`config.mk`:
```
export PLATFORM = ihp-sg13g2
export DESIGN_NAME = mem_ctrl
export DESIGN_NICKNAME = d
export VERILOG_FILES = /design/src/rtl/mem_ctrl_pkg.sv /design/src/rtl/mem_ctrl.sv
export SDC_FILE = /design/constraint.sdc
export NUM_CORES = 1
export LEC_CHECK = 0
export ABC_CLOCK_PERIOD_IN_PS = 2200
export BUFFER_PORTS_ARGS = -buffer_cell sg13g2_buf_4
export CORE_MARGIN = 18
export CORE_UTILIZATION = 50
export CTS_BUF_LIST = sg13g2_buf_16
export DETAILED_ROUTE_END_ITERATION = 7
export PLACE_DENSITY = 0.7
export SLEW_MARGIN = 30
export SYNTH_ARGS = -nofsm -noshare
export SYNTH_HDL_FRONTEND = slang
export SYNTH_SLANG_ARGS = --single-unit
```
`constraint.sdc`:
```
create_clock -name clk -period 2.2 [get_ports clk]
set_input_delay 0.44 -clock clk [delete_from_list [all_inputs] [get_ports clk]]
set_output_delay 0.44 -clock clk [all_outputs]
set_load 0.03 [all_outputs]
```
`src/rtl/mem_ctrl_pkg.sv`:
```
// Shared constants, size/state/owner encodings and helpers for the RAM controller.
package mem_ctrl_pkg;

  localparam logic True  = 1'b1;
  localparam logic False = 1'b0;

  localparam int unsigned DataWidth = 32;

  localparam logic [1:0] SizeB = 2'b00;
  localparam logic [1:0] SizeH = 2'b01;
  localparam logic [1:0] SizeW = 2'b10;

  // address[17:16] value that selects the IO space
  localparam logic [1:0] IoSel = 2'b11;

  typedef enum logic [2:0] {
    StIdle,
    StRead,
    StWrite,
    StWaitIo,
    StDone
  } state_e;

  typedef enum logic {
    OwnIc,
    OwnLs
  } owner_e;

  function automatic logic [2:0] size_len(input logic [1:0] size);
    logic [2:0] len;
    case (size)
      SizeB:   len = 3'd1;
      SizeH:   len = 3'd2;
      SizeW:   len = 3'd4;
      default: len = 3'd4;
    endcase
    return len;
  endfunction

  function automatic logic is_io(input logic [DataWidth-1:0] addr);
    return addr[17:16] == IoSel;
  endfunction

endpackage

```
`src/rtl/mem_ctrl.sv`:
```
// Byte-wide RAM/IO port arbiter between instruction fetch and load/store, serialising
// 1/2/4-byte transactions and assembling read data little-endian.
module mem_ctrl
  import mem_ctrl_pkg::*;
(
  input  logic                 clk,
  input  logic                 rst,
  input  logic                 rdy,
  input  logic                 flush,
  input  logic [7:0]           mem_din,
  output logic [7:0]           mem_dout,
  output logic [DataWidth-1:0] mem_a,
  output logic                 mem_wr,
  input  logic                 io_buffer_full,
  input  logic                 IC_req_valid,
  input  logic [DataWidth-1:0] IC_addr,
  output logic                 IC_ack,
  output logic [DataWidth-1:0] IC_data,
  input  logic                 LS_req_valid,
  input  logic                 LS_is_store,
  input  logic [1:0]           LS_size,
  input  logic [DataWidth-1:0] LS_addr,
  input  logic [DataWidth-1:0] LS_wdata,
  output logic                 LS_ack,
  output logic [DataWidth-1:0] LS_rdata
);

  state_e               state_q, state_d;
  owner_e               owner_q, owner_d;
  owner_e               last_q, last_d;
  logic [DataWidth-1:0] base_q, base_d;
  logic [2:0]           len_q, len_d;
  logic [2:0]           cnt_q, cnt_d;
  logic [DataWidth-1:0] wdata_q, wdata_d;
  logic [DataWidth-1:0] buf_q, buf_d;
  logic [DataWidth-1:0] mem_a_q, mem_a_d;
  logic [7:0]           mem_dout_q, mem_dout_d;
  logic                 mem_wr_q, mem_wr_d;
  logic                 ic_ack_q, ic_ack_d;
  logic [DataWidth-1:0] ic_data_q, ic_data_d;
  logic                 ls_ack_q, ls_ack_d;
  logic [DataWidth-1:0] ls_rdata_q, ls_rdata_d;

  logic                 ic_win, ls_win, grant;
  logic [DataWidth-1:0] req_addr, next_addr, issue_addr;
  logic [2:0]           req_len, next_idx;
  logic [1:0]           cap_idx;

  // On a tie the requester that lost the previous grant wins.
  assign ic_win     = IC_req_valid && (!LS_req_valid || (last_q == OwnLs));
  assign ls_win     = LS_req_valid && (!IC_req_valid || (last_q == OwnIc));
  assign grant      = rdy && !flush && (ic_win || ls_win);
  assign req_addr   = ic_win ? IC_addr : LS_addr;
  assign req_len    = ic_win ? 3'd4 : size_len(LS_size);
  assign next_idx   = cnt_q + 3'd1;
  assign next_addr  = base_q + DataWidth'(next_idx);
  assign issue_addr = base_q + DataWidth'(cnt_q);
  // mem_din in this cycle belongs to the address issued one cycle earlier
  assign cap_idx    = 2'(cnt_q - 3'd1);

  always_comb begin
    state_d    = state_q;
    owner_d    = owner_q;
    last_d     = last_q;
    base_d     = base_q;
    len_d      = len_q;
    cnt_d      = cnt_q;
    wdata_d    = wdata_q;
    buf_d      = buf_q;
    mem_a_d    = mem_a_q;
    mem_dout_d = mem_dout_q;
    mem_wr_d   = mem_wr_q;
    ic_ack_d   = False;
    ls_ack_d   = False;
    ic_data_d  = ic_data_q;
    ls_rdata_d = ls_rdata_q;

    case (state_q)
      StIdle: begin
        mem_a_d    = '0;
        mem_wr_d   = False;
        mem_dout_d = '0;
        if (grant) begin
          owner_d = ic_win ? OwnIc : OwnLs;
          last_d  = owner_d;
          base_d  = req_addr;
          len_d   = req_len;
          cnt_d   = '0;
          buf_d   = '0;
          wdata_d = ic_win ? '0 : LS_wdata;
          if (ls_win && LS_is_store) begin
            if (is_io(req_addr) && io_buffer_full) begin
              state_d = StWaitIo;
            end else begin
              state_d    = StWrite;
              mem_wr_d   = True;
              mem_a_d    = req_addr;
              mem_dout_d = LS_wdata[7:0];
            end
          end else begin
            state_d = StRead;
            mem_a_d = req_addr;
          end
        end
      end

      StRead: begin
        if (flush) begin
          state_d = StIdle;
          mem_a_d = '0;
          buf_d   = '0;
        end else begin
          if (cnt_q != 3'd0) begin
            buf_d[{cap_idx, 3'b000} +: 8] = mem_din;
          end
          if (cnt_q == len_q) begin
            state_d = StDone;
            mem_a_d = '0;
            if (owner_q == OwnIc) begin
              ic_ack_d  = True;
              ic_data_d = buf_d;
            end else begin
              ls_ack_d   = True;
              ls_rdata_d = buf_d;
            end
          end else begin
            cnt_d   = next_idx;
            mem_a_d = (next_idx < len_q) ? next_addr : '0;
          end
        end
      end

      StWrite: begin
        if (next_idx < len_q) begin
          cnt_d = next_idx;
          if (is_io(next_addr) && io_buffer_full) begin
            state_d    = StWaitIo;
            mem_wr_d   = False;
            mem_a_d    = '0;
            mem_dout_d = '0;
          end else begin
            mem_a_d    = next_addr;
            mem_dout_d = wdata_q[{next_idx[1:0], 3'b000} +: 8];
          end
        end else begin
          state_d    = StDone;
          mem_wr_d   = False;
          mem_a_d    = '0;
          mem_dout_d = '0;
          ls_ack_d   = True;
        end
      end

      StWaitIo: begin
        mem_wr_d   = False;
        mem_a_d    = '0;
        mem_dout_d = '0;
        if (!io_buffer_full) begin
          state_d    = StWrite;
          mem_wr_d   = True;
          mem_a_d    = issue_addr;
          mem_dout_d = wdata_q[{cnt_q[1:0], 3'b000} +: 8];
        end
      end

      StDone: begin
        state_d = StIdle;
      end

      default: begin
        state_d = StIdle;
      end
    endcase
  end

  always_ff @(posedge clk or negedge rst) begin
    if (!rst) begin
      state_q    <= StIdle;
      owner_q    <= OwnIc;
      last_q     <= OwnIc;
      base_q     <= '0;
      len_q      <= '0;
      cnt_q      <= '0;
      wdata_q    <= '0;
      buf_q      <= '0;
      mem_a_q    <= '0;
      mem_dout_q <= '0;
      mem_wr_q   <= False;
      ic_ack_q   <= False;
      ic_data_q  <= '0;
      ls_ack_q   <= False;
      ls_rdata_q <= '0;
    end else begin
      state_q    <= state_d;
      owner_q    <= owner_d;
      last_q     <= last_d;
      base_q     <= base_d;
      len_q      <= len_d;
      cnt_q      <= cnt_d;
      wdata_q    <= wdata_d;
      buf_q      <= buf_d;
      mem_a_q    <= mem_a_d;
      mem_dout_q <= mem_dout_d;
      mem_wr_q   <= mem_wr_d;
      ic_ack_q   <= ic_ack_d;
      ic_data_q  <= ic_data_d;
      ls_ack_q   <= ls_ack_d;
      ls_rdata_q <= ls_rdata_d;
    end
  end

  assign mem_a    = mem_a_q;
  assign mem_dout = mem_dout_q;
  assign mem_wr   = mem_wr_q;
  assign IC_ack   = ic_ack_q;
  assign IC_data  = ic_data_q;
  assign LS_ack   = ls_ack_q;
  assign LS_rdata = ls_rdata_q;

endmodule

```
# After elaboration in Yosys (flattened, before gate mapping)

Index checks and enable logic that the tools add are counted.

Mux-type cells: 57
$mul: 0
Div/mod/pow operators: 0
Equal/unequal tests: 14
Shifts and indexed selects: 4
Bitwise logic cells: 2
Add/sub/neg operators: 5
Magnitude comparators: 1
Reductions and logical operators: 27

Operators with widths:

| kind                   | number |
|---|---|
| $mux 32                | 14 |
| $pmux 32 s4            | 1 |
| $add 32x3->32          | 2 |
| $pmux 32 s2            | 1 |
| $shiftx 32x6->8        | 2 |
| $mux 8                 | 6 |
| $mux 3                 | 12 |
| $bwmux 32              | 1 |
| $shift 8x7->32 const A | 1 |
| $shiftx 8x7->32        | 1 |
| $pmux 8 s3             | 1 |
| $mux 1                 | 16 |
| $pmux 3 s4             | 1 |
| $reduce_and 4->1       | 3 |
| $ne 2x2->1 const B     | 5 |
| $pmux 3 s3             | 1 |
| $reduce_bool 3->1      | 3 |
| $logic_and 1x1->1      | 7 |
| $neg 5->7              | 1 |
| $eq 3x2->1 const B     | 2 |
| $ne 3x3->1 const B     | 2 |
| $pmux 3 s2             | 1 |
| $reduce_and 2->1       | 3 |
| $reduce_and 5->1       | 1 |
| other kinds (16)       | 22 |

Input bits: 114
Memory bits (writable): 0
Output and inout bits: 107
Flip-flop bits (word level): 213
Memories kept: 0
Latch bits: 0
Memory bits (read-only): 0
Logic and storage cells: 124

# Logic depth before layout (Yosys ltp)

Gate-level depths: netlist (run 1).

Depth after elaboration: 10
Mapped depth: 14

# Worst setup path after synthesis (run 1)

Ideal clock, no wire load.

Path type: flip-flop to flip-flop
Start point: reg cnt_q[0]
End point: reg mem_a_q[22] (netlist: mem_a[22])
Cell stages (with the launch flop): 15
Library setup time: 122 ps
Period minus slack after synthesis: 1617 ps
Path buffers: 6
Path slack: 583 ps
Arrival time: 1495 ps
Data required time: 2078 ps
Cell sequence: dfrbpq_1 > buf_8 > and2_1 > buf_4 > a21o_1 > a221oi_1 > buf_2 > a221oi_1 > a221oi_1 > buf_2 > and2_1 > buf_8 > buf_8 > o21ai_1 > mux2_1

Cells in the longest elaborated chain, start to end: 7

RTL lines:

| element                | line               | source |
|---|---|---|
| from (decl)            | mem_ctrl.sv:33     | `logic [2:0] cnt_q, cnt_d;` |
| from (signal assigned) | mem_ctrl.sv:199    | `cnt_q <= cnt_d;` |
| $add 3x1->3            | mem_ctrl.sv:55     | `assign next_idx = cnt_q + 3'd1;` |
| $add 32x3->32          | mem_ctrl.sv:56     | `assign next_addr = base_q + DataWidth'(next_idx);` |
| $eq 2x2->1             | mem_ctrl_pkg.sv:41 | `return addr[17:16] == IoSel;` |
| $logic_and 1x1->1      | mem_ctrl.sv:136    | `if (is_io(next_addr) && io_buffer_full) begin` |
| $mux 32                | mem_ctrl.sv:136    |  |
| $mux 32                | mem_ctrl.sv:134    | `if (next_idx < len_q) begin` |
| $pmux 32 s4 *          | mem_ctrl.sv:78     | `case (state_q)` |
| to (signal assigned)   | mem_ctrl.sv:202    | `mem_a_q <= mem_a_d;` |
| to (decl)              | mem_ctrl.sv:36     | `logic [DataWidth-1:0] mem_a_q, mem_a_d;` |

Every way passes the cells marked *; elsewhere a longest branch is shown, timed or not.
A chain may end at the register's enable or synchronous reset.

# Final worst setup path (run 1)

Start point: reg cnt_q[0]
End point: reg ic_data_q[17] (netlist: IC_data[17])

Cells in the longest elaborated chain, start to end: 5

RTL lines:

| element                                           | line            | source |
|---|---|---|
| $sub 2x1->2                                       | mem_ctrl.sv:59  | `assign cap_idx = 2'(cnt_q - 3'd1);` |
| $neg 5->7                                         | mem_ctrl.sv:114 | `buf_d[{cap_idx, 3'b000} +: 8] = mem_din;` |
| $shiftx 8x7->32 or $shift 8x7->32 (tied branches) | mem_ctrl.sv:114 |  |
| $bwmux 32                                         | mem_ctrl.sv:114 |  |
| $mux 32                                           | mem_ctrl.sv:113 | `if (cnt_q != 3'd0) begin` |
| to (signal assigned)                              | mem_ctrl.sv:206 | `ic_data_q <= ic_data_d;` |
| to (decl)                                         | mem_ctrl.sv:40  | `logic [DataWidth-1:0] ic_data_q, ic_data_d;` |

Several ways; a longest one is shown, not always the timed one.

==> results of run 1 <==
==> power breakdown <==
part	switching, mW	internal [mW]
clock	1.13	2.19
combinational	2.77	2.49
sequential	0.719	7.12
total	4.62	11.8
==> through the flow <==
stage                     power [mW]  instances
after floorplan                 11.4       1158
after global placement          13.0       1414
after detailed placement        13.1       1414
after CTS                       16.4       1448
after global routing            17.1       1448
final                           16.4       1448
==> state kept, by name (all words and copies together) (netlist names) <==
signal	flops
last_q	1
buf_q	32
mem_wr	1
IC_data	32
LS_ack	1
mem_a	32
cnt_q	3
state_q	3
base_q	32
mem_dout	8
wdata_q	32
IC_ack	1
LS_rdata	32
len_q	3
==> placed cells by master (no fill, tap or decap), types with 28 or more instances in the layout <==
master | netlist | final
a21oi_1 | 37 | 37
a22oi_1 | 64 | 64
buf_1 | 81 | 135
buf_16 | 1 | 33
buf_4 | 7 | 222
dfrbpq_1 | 213 | 213
inv_1 | 60 | 60
mux2_1 | 174 | 174
nand2_1 | 111 | 111
nor2_1 | 48 | 48
o21ai_1 | 87 | 87
xnor2_1 | 28 | 28
==> synthesized netlist by cell type (all sizes together) <==
| library cell | instances |
|---|---|
| and3 | 6 |
| nand3b | 1 |
| a21oi | 37 |
| nand2b | 11 |
| or2 | 10 |
| o21ai | 87 |
| a221oi | 26 |
| nor4 | 13 |
| mux4 | 16 |
| nand2 | 113 |
| nand3 | 26 |
| or3 | 2 |
| and2 | 24 |
| nor3 | 18 |
| nor2 | 51 |
| a21o | 14 |
| xor2 | 18 |
| nor2b | 9 |
| inv | 61 |
| nand4 | 15 |
| xnor2 | 28 |
| buf | 117 |
| a22oi | 64 |
| dfrbpq | 213 |
| mux2 | 174 |
| and4 | 4 |
==> how the worst min path moves through the flow <==
stage | endpoint | from | slack [ns] | cells past startpoint
6_report | wdata_q[29]$_DFFE_PN0P_ | wdata_q[29]$_DFFE_PN0P_ | 0.30 | 2
5_1_grt | mem_a[0]$_DFFE_PN0P_ | mem_a[0]$_DFFE_PN0P_ | 0.31 | 2
4_1_cts | wdata_q[14]$_DFFE_PN0P_ | wdata_q[14]$_DFFE_PN0P_ | 0.30 | 2
3_5_place_dp | wdata_q[14]$_DFFE_PN0P_ | wdata_q[14]$_DFFE_PN0P_ | 0.29 | 2
3_3_place_gp | wdata_q[14]$_DFFE_PN0P_ | wdata_q[14]$_DFFE_PN0P_ | 0.28 | 2
2_1_floorplan | wdata_q[16]$_DFFE_PN0P_ | wdata_q[16]$_DFFE_PN0P_ | 0.27 | 2
==> final cells by class <==
cell class              instances  area [µm²]
fillers                      2061       15900
flip-flops and latches        213       10400
multi-input cells             767        9410
repair buffers                373        4430
clock buffers                  33        1500
inverters                      61         334
clock inverters                 1        10.9
==> critical path, stage by stage, from the launching register on <==
cell,delay (ns)
dfrbpq_1,0.24
buf_1,0.19
xor2_1,0.10
nor4_1,0.21
buf_1,0.15
inv_1,0.06
nor3_1,0.18
buf_1,0.28
buf_1,0.25
mux2_1,0.20
==> logic make-up (layout without fill, tap and decap cells) <==
| kind of cell | count (synthesis) | in the layout | synth area share (%) |
|---|---|---|---|
| XOR/XNOR | 46 | 46 | 3.14 |
| AND/OR/NAND/NOR | 303 | 303 | 12.2 |
| multiplexers | 190 | 190 | 17.7 |
| flip-flops | 213 | 213 | 49.0 |
| buffers and inverters | 178 | 468 | 6.76 |
| AO/OA/AOI/OAI | 228 | 228 | 11.2 |
==> metal layers <==
layer | part of all wire [%] | global-route usage [%] | up-vias
Metal1 | - | - | 4833
Metal2 | 52 | 24.4 | 4277
Metal3 | 45 | 16.4 | 191
Metal4 | 2.2 | 0.127 | 0
Metal5 | 0 | 0 | -
==> metrics, run 1 <==
outcome finished clean; nets@finish 1562; critical path class register to register; antenna-violating nets left 0; global route overflow 0; synth unique cells 35; post-placement cell area 0.0246 mm²; Resize count post-CTS 0; routed len/inst 31.3 µm; mapped cell area 0.0213 mm²; max-fanout violation count 0; routed wire length 45.3 mm; Critical Path Source Type register; post-DR vias/cell 6.42; reg2reg setup slack 0.22 ns; DRT iter0 DRCs 555; die footprint 0.0587 mm²; CP Capture Type register; Initial Utilization 50.6%; RePlAce Congestion 0.557; share of layout cells above drive strength 1 19.4%; Yosys reg bits 213; biggest area consumer among synthesized cells dfrbpq_1; htree depth 2; Critical Path End IC_data[17]$_DFFE_PN0P_; sequential area share after synthesis 49.0%; Final Util 62.1%; CTS tree built; total core area 0.0420 mm²; Clk Latency, worst-skew pair 0.25 ns; Synth area leaders dfrbpq_1 (49%), mux2_1 (15%), nand2_1 (3.8%); Die Width 242 µm; Leak 1200 nW; Metal2 WL 23.7 mm; antenna cell count 0; Root Driver buf_16; Final Hold Violating Endpoints 0; Max VDD drop 9940 µV; port bufs 220; worst path arrival time 2.11 ns; total power per unit cell area 628 mW/mm²; DRC Markers 0; post-synthesis cell count 1158; drt first pass iters 4; max-slew violation count 0; I/O pins 221; TNS Setup 0 ns; Metal4 WL post-DR 989 µm; WP data required 2.33 ns; Syn Area/Cell 18.4 µm²; Clock Pin Slew Worst Setup and Hold Paths 0.03 ns; finished layout cell area 0.0261 mm²; Tot GR Track Use 10.0%; WHS 0.297 ns; Die Height 242 µm; Clock Sinks 213; worst slew pin tran 0.465 ns; final worst slack 0.215 ns; P&R area growth vs syn 22.7%; Mapped Nets 1272; initial antenna violation count 0; minimum clock period 1.98 ns; RSZ-0062 raised after global routing no; Metal3 WL 20.6 mm; hold buffer count at cts 0; maximum capacitance violations 0; clk_skew 0.0111 ns; R2R Path End IC_data[17]$_DFFE_PN0P_; RR Startpoint cnt_q[0]$_DFFE_PN0P_; Setup Viol. Count Final 0; pre-CTS setup slack 0.231 ns; R2R cell count 9; clock tree buffer depth 3; Syn. warnings 1; first-pass GRT wire length 69.3 mm; # Taps 0; DP Wirelength 35.8 mm; largest net degree at the start of global routing 9; FMAX 504 MHz; number of global-route vias before repair 9904; critical path fanouts, max 8; fin crit share 90.2%; Inserted Clock Buffers 32; min-delay worst type register to register; top cell type's share of synthesized area 49.0%; FP Rows 54; total number of vias 9301; post-CTS setup buffers 0; worst setup path startpoint cnt_q[0]$_DFFE_PN0P_; max_slew headroom 81.4%
No activity file was read; power rests on OpenSTA's default activity.
==> inputs of run 2 (changes only) <==
CORE_MARGIN = not set   (was 18)
MAX_ROUTING_LAYER = Metal4   (was not set)
==> run 2 against run 1 <==
Compared with the run above: core utilization is essentially flat; clock skew shrank 0.0035 ns; global-route usage grew 4.2 points; die area shrank 0.82%; first-iteration DRC count shrank 6.8%; flip-flop and latch count is the same; critical path depth grew 3; sequential power shrank 0.8%; critical endpoint is now mem_a[24]$_DFFE_PN0P_.
==> metrics, run 2 (synthesized netlist as in run 1, its figures left out) <==
most common cell after layout, fill and taps aside buf_4; max-slew violation count 0 (unchanged); TNS Setup 0 ns (unchanged); RR Startpoint cnt_q[1]$_DFFE_PN0P_; antenna cell count 0 (unchanged); antenna-violating nets left 0 (unchanged); RSZ-0062 raised after global routing no; CP top delay family buffers and inverters; hold path endpoint wdata_q[12]$_DFFE_PN0P_; Clock Pin Slew Worst Setup and Hold Paths 0.03 ns (about the same); R2R Path End mem_a[24]$_DFFE_PN0P_; max incr delay on CP 0.20 ns (-0.08 ns); slowest cell on the critical path buf_1; Tot GR Track Use 14.2% (+4.2 points); Worst Hold Depth 2 (unchanged); Metal4 Use GR 0.360% (+0.23 points); critical path fanouts, max 8 (unchanged); maximum capacitance violations 0 (unchanged); CTS tree built; number of global-route vias before repair 9897 (-0.071%); Root Driver buf_16; Placed Instances 1418 (+0.28%); # Taps 0 (unchanged); routed len/inst 31.6 µm (+0.98%); post-DR vias/cell 6.49 (+1.1%); first-pass GRT wire length 70.7 mm (+2.1%); non-filler cells, final 1452 (+0.28%); total number of vias 9426 (+1.3%); global route overflow 0 (unchanged); DRC Markers 0 (unchanged); largest net degree at the start of global routing 9 (unchanged); grt Metal3 use 16.3% (-0.13 points); share of layout cells above drive strength 1 19.5% (+0.084 points); hold buffer count at cts 0 (unchanged); Leak 1200 nW (+0.50%); nets@finish 1566 (+0.26%); Die Height 241 µm (-0.41%); most frequent cells in the layout buf_4 (223), dfrbpq_1 (213), mux2_1 (174); clock tree buffer depth 3 (unchanged); reg2reg setup slack 0.17 ns (-0.05 ns); Resize count post-CTS 0 (unchanged); CP Cell Sequence buf_1 > nand2_1 > a21o_1 > a221oi_1 > buf_1 > buf_1 > buf_1 > nand2_1 > nor2_1 > xnor2_1 > o21ai_1 > mux2_1; FP Rows 54 (unchanged); total power per unit cell area 619 mW/mm² (-1.4%); initial antenna violation count 0 (unchanged); DP Wirelength 36.6 mm (+2.3%); WP data required 2.33 ns (about the same); outcome finished clean; Inserted Clock Buffers 32 (unchanged); HP Start wdata_q[12]$_DFFE_PN0P_; Clock Sinks 213 (unchanged); I/O pins 221 (unchanged); post-CTS setup buffers 0 (unchanged); Clk Latency, worst-skew pair 0.25 ns (about the same); worst path arrival time 2.16 ns (+0.05 ns); critical path class register to register; minimum clock period 2.03 ns (+0.0463 ns); P&R area growth vs syn 22.6% (about the same); CP bufs+invs 4 (-1); port bufs 220 (unchanged); htree depth 2 (unchanged); min-delay worst type register to register; worst slew pin tran 0.494 ns (+0.0282 ns); fin crit share 92.3% (+2.1 points); Initial Utilization 50.6% (unchanged); RePlAce Congestion 0.692 (+24%); Setup Viol. Count Final 0 (unchanged); Die Width 241 µm (-0.41%); Fill cells 2064 (+0.15%); CP dominant cell by count buf_1; routed wire length 45.9 mm (+1.3%); Max VDD drop 13900 µV (+40%); drt first pass iters 4 (unchanged); die footprint 0.0582 mm² (-0.82%); max-fanout violation count 0 (unchanged); FMAX 492 MHz (-2.3%); max_slew headroom 80.3% (-1.1 points); Metal2 usage 25.5% (+1.1 points); CP Capture Type register; clk_skew 0.00759 ns (-0.00353 ns); R2R cell count 12 (+3); Final Hold Violating Endpoints 0 (unchanged); busiest grt layer Metal2; Critical Path Source Type register; total core area 0.0420 mm² (unchanged); DRT iter0 DRCs 517 (-6.8%)
-- run 2: cell count changes in the layout (fill, tap and decap cells not counted), sizes merged --
cell  change
buf       +4
-- run 2: worst min-delay path, cell delays in order, from the launching register on --
cell	delay (ns)
dfrbpq_1	0.18
nand2_1	0.04
o21ai_1	0.04
-- run 2: power breakdown --
group | internal, mW | switching, mW | total [mW]
clock network | 2.18 | 1.12 | 3.30
logic | 2.39 | 2.70 | 5.08
registers | 7.07 | 0.713 | 7.78
total | 11.6 | 4.53 | 16.2
-- run 2: area by class of cell --
| cell class | count | area [µm²] | area share, % |
|---|---|---|---|
| clock inverter | 1 | 10.9 | 0.0417 |
| sequential | 213 | 10400 | 40.0 |
| inverter | 61 | 334 | 1.28 |
| timing repair buffer | 377 | 4410 | 16.9 |
| multi-input combinational | 767 | 9410 | 36.1 |
| clock buffer | 33 | 1500 | 5.73 |
-- run 2: how the worst max path moves through the flow --
stage	start	endpoint	depth (start not counted)
2_1_floorplan	cnt_q[0]$_DFFE_PN0P_	mem_a[22]$_DFFE_PN0P_	14
3_3_place_gp	rdy	mem_a[25]$_DFFE_PN0P_	9
3_5_place_dp	cnt_q[1]$_DFFE_PN0P_	mem_a[24]$_DFFE_PN0P_	12
4_1_cts	cnt_q[1]$_DFFE_PN0P_	mem_a[24]$_DFFE_PN0P_	12
5_1_grt	cnt_q[1]$_DFFE_PN0P_	mem_a[24]$_DFFE_PN0P_	12
6_report	cnt_q[1]$_DFFE_PN0P_	mem_a[24]$_DFFE_PN0P_	12
-- run 2: routing by layer --
layer   part of all wire [%]  vias up  wire length [µm]
Metal5                     0        -                 0
Metal4                   3.1        0              1430
Metal3                    44      216             20300
Metal1                     -     4838                 -
Metal2                    53     4372             24100
-- run 2: metrics by stage --
step           utilization [%]  worst slack, ns  cell area [µm²]  power [mW]  hold slack [ns]
2_1_floorplan                -            0.583            21300        11.4            0.271
3_3_place_gp              58.5            0.260            24600        12.8            0.284
3_5_place_dp              58.5            0.189            24600        12.9            0.290
4_1_cts                   62.1            0.202            26100        16.2            0.297
5_1_grt                   62.1           0.0231            26100        16.9            0.309
6_report                  62.1            0.169            26100        16.2            0.298
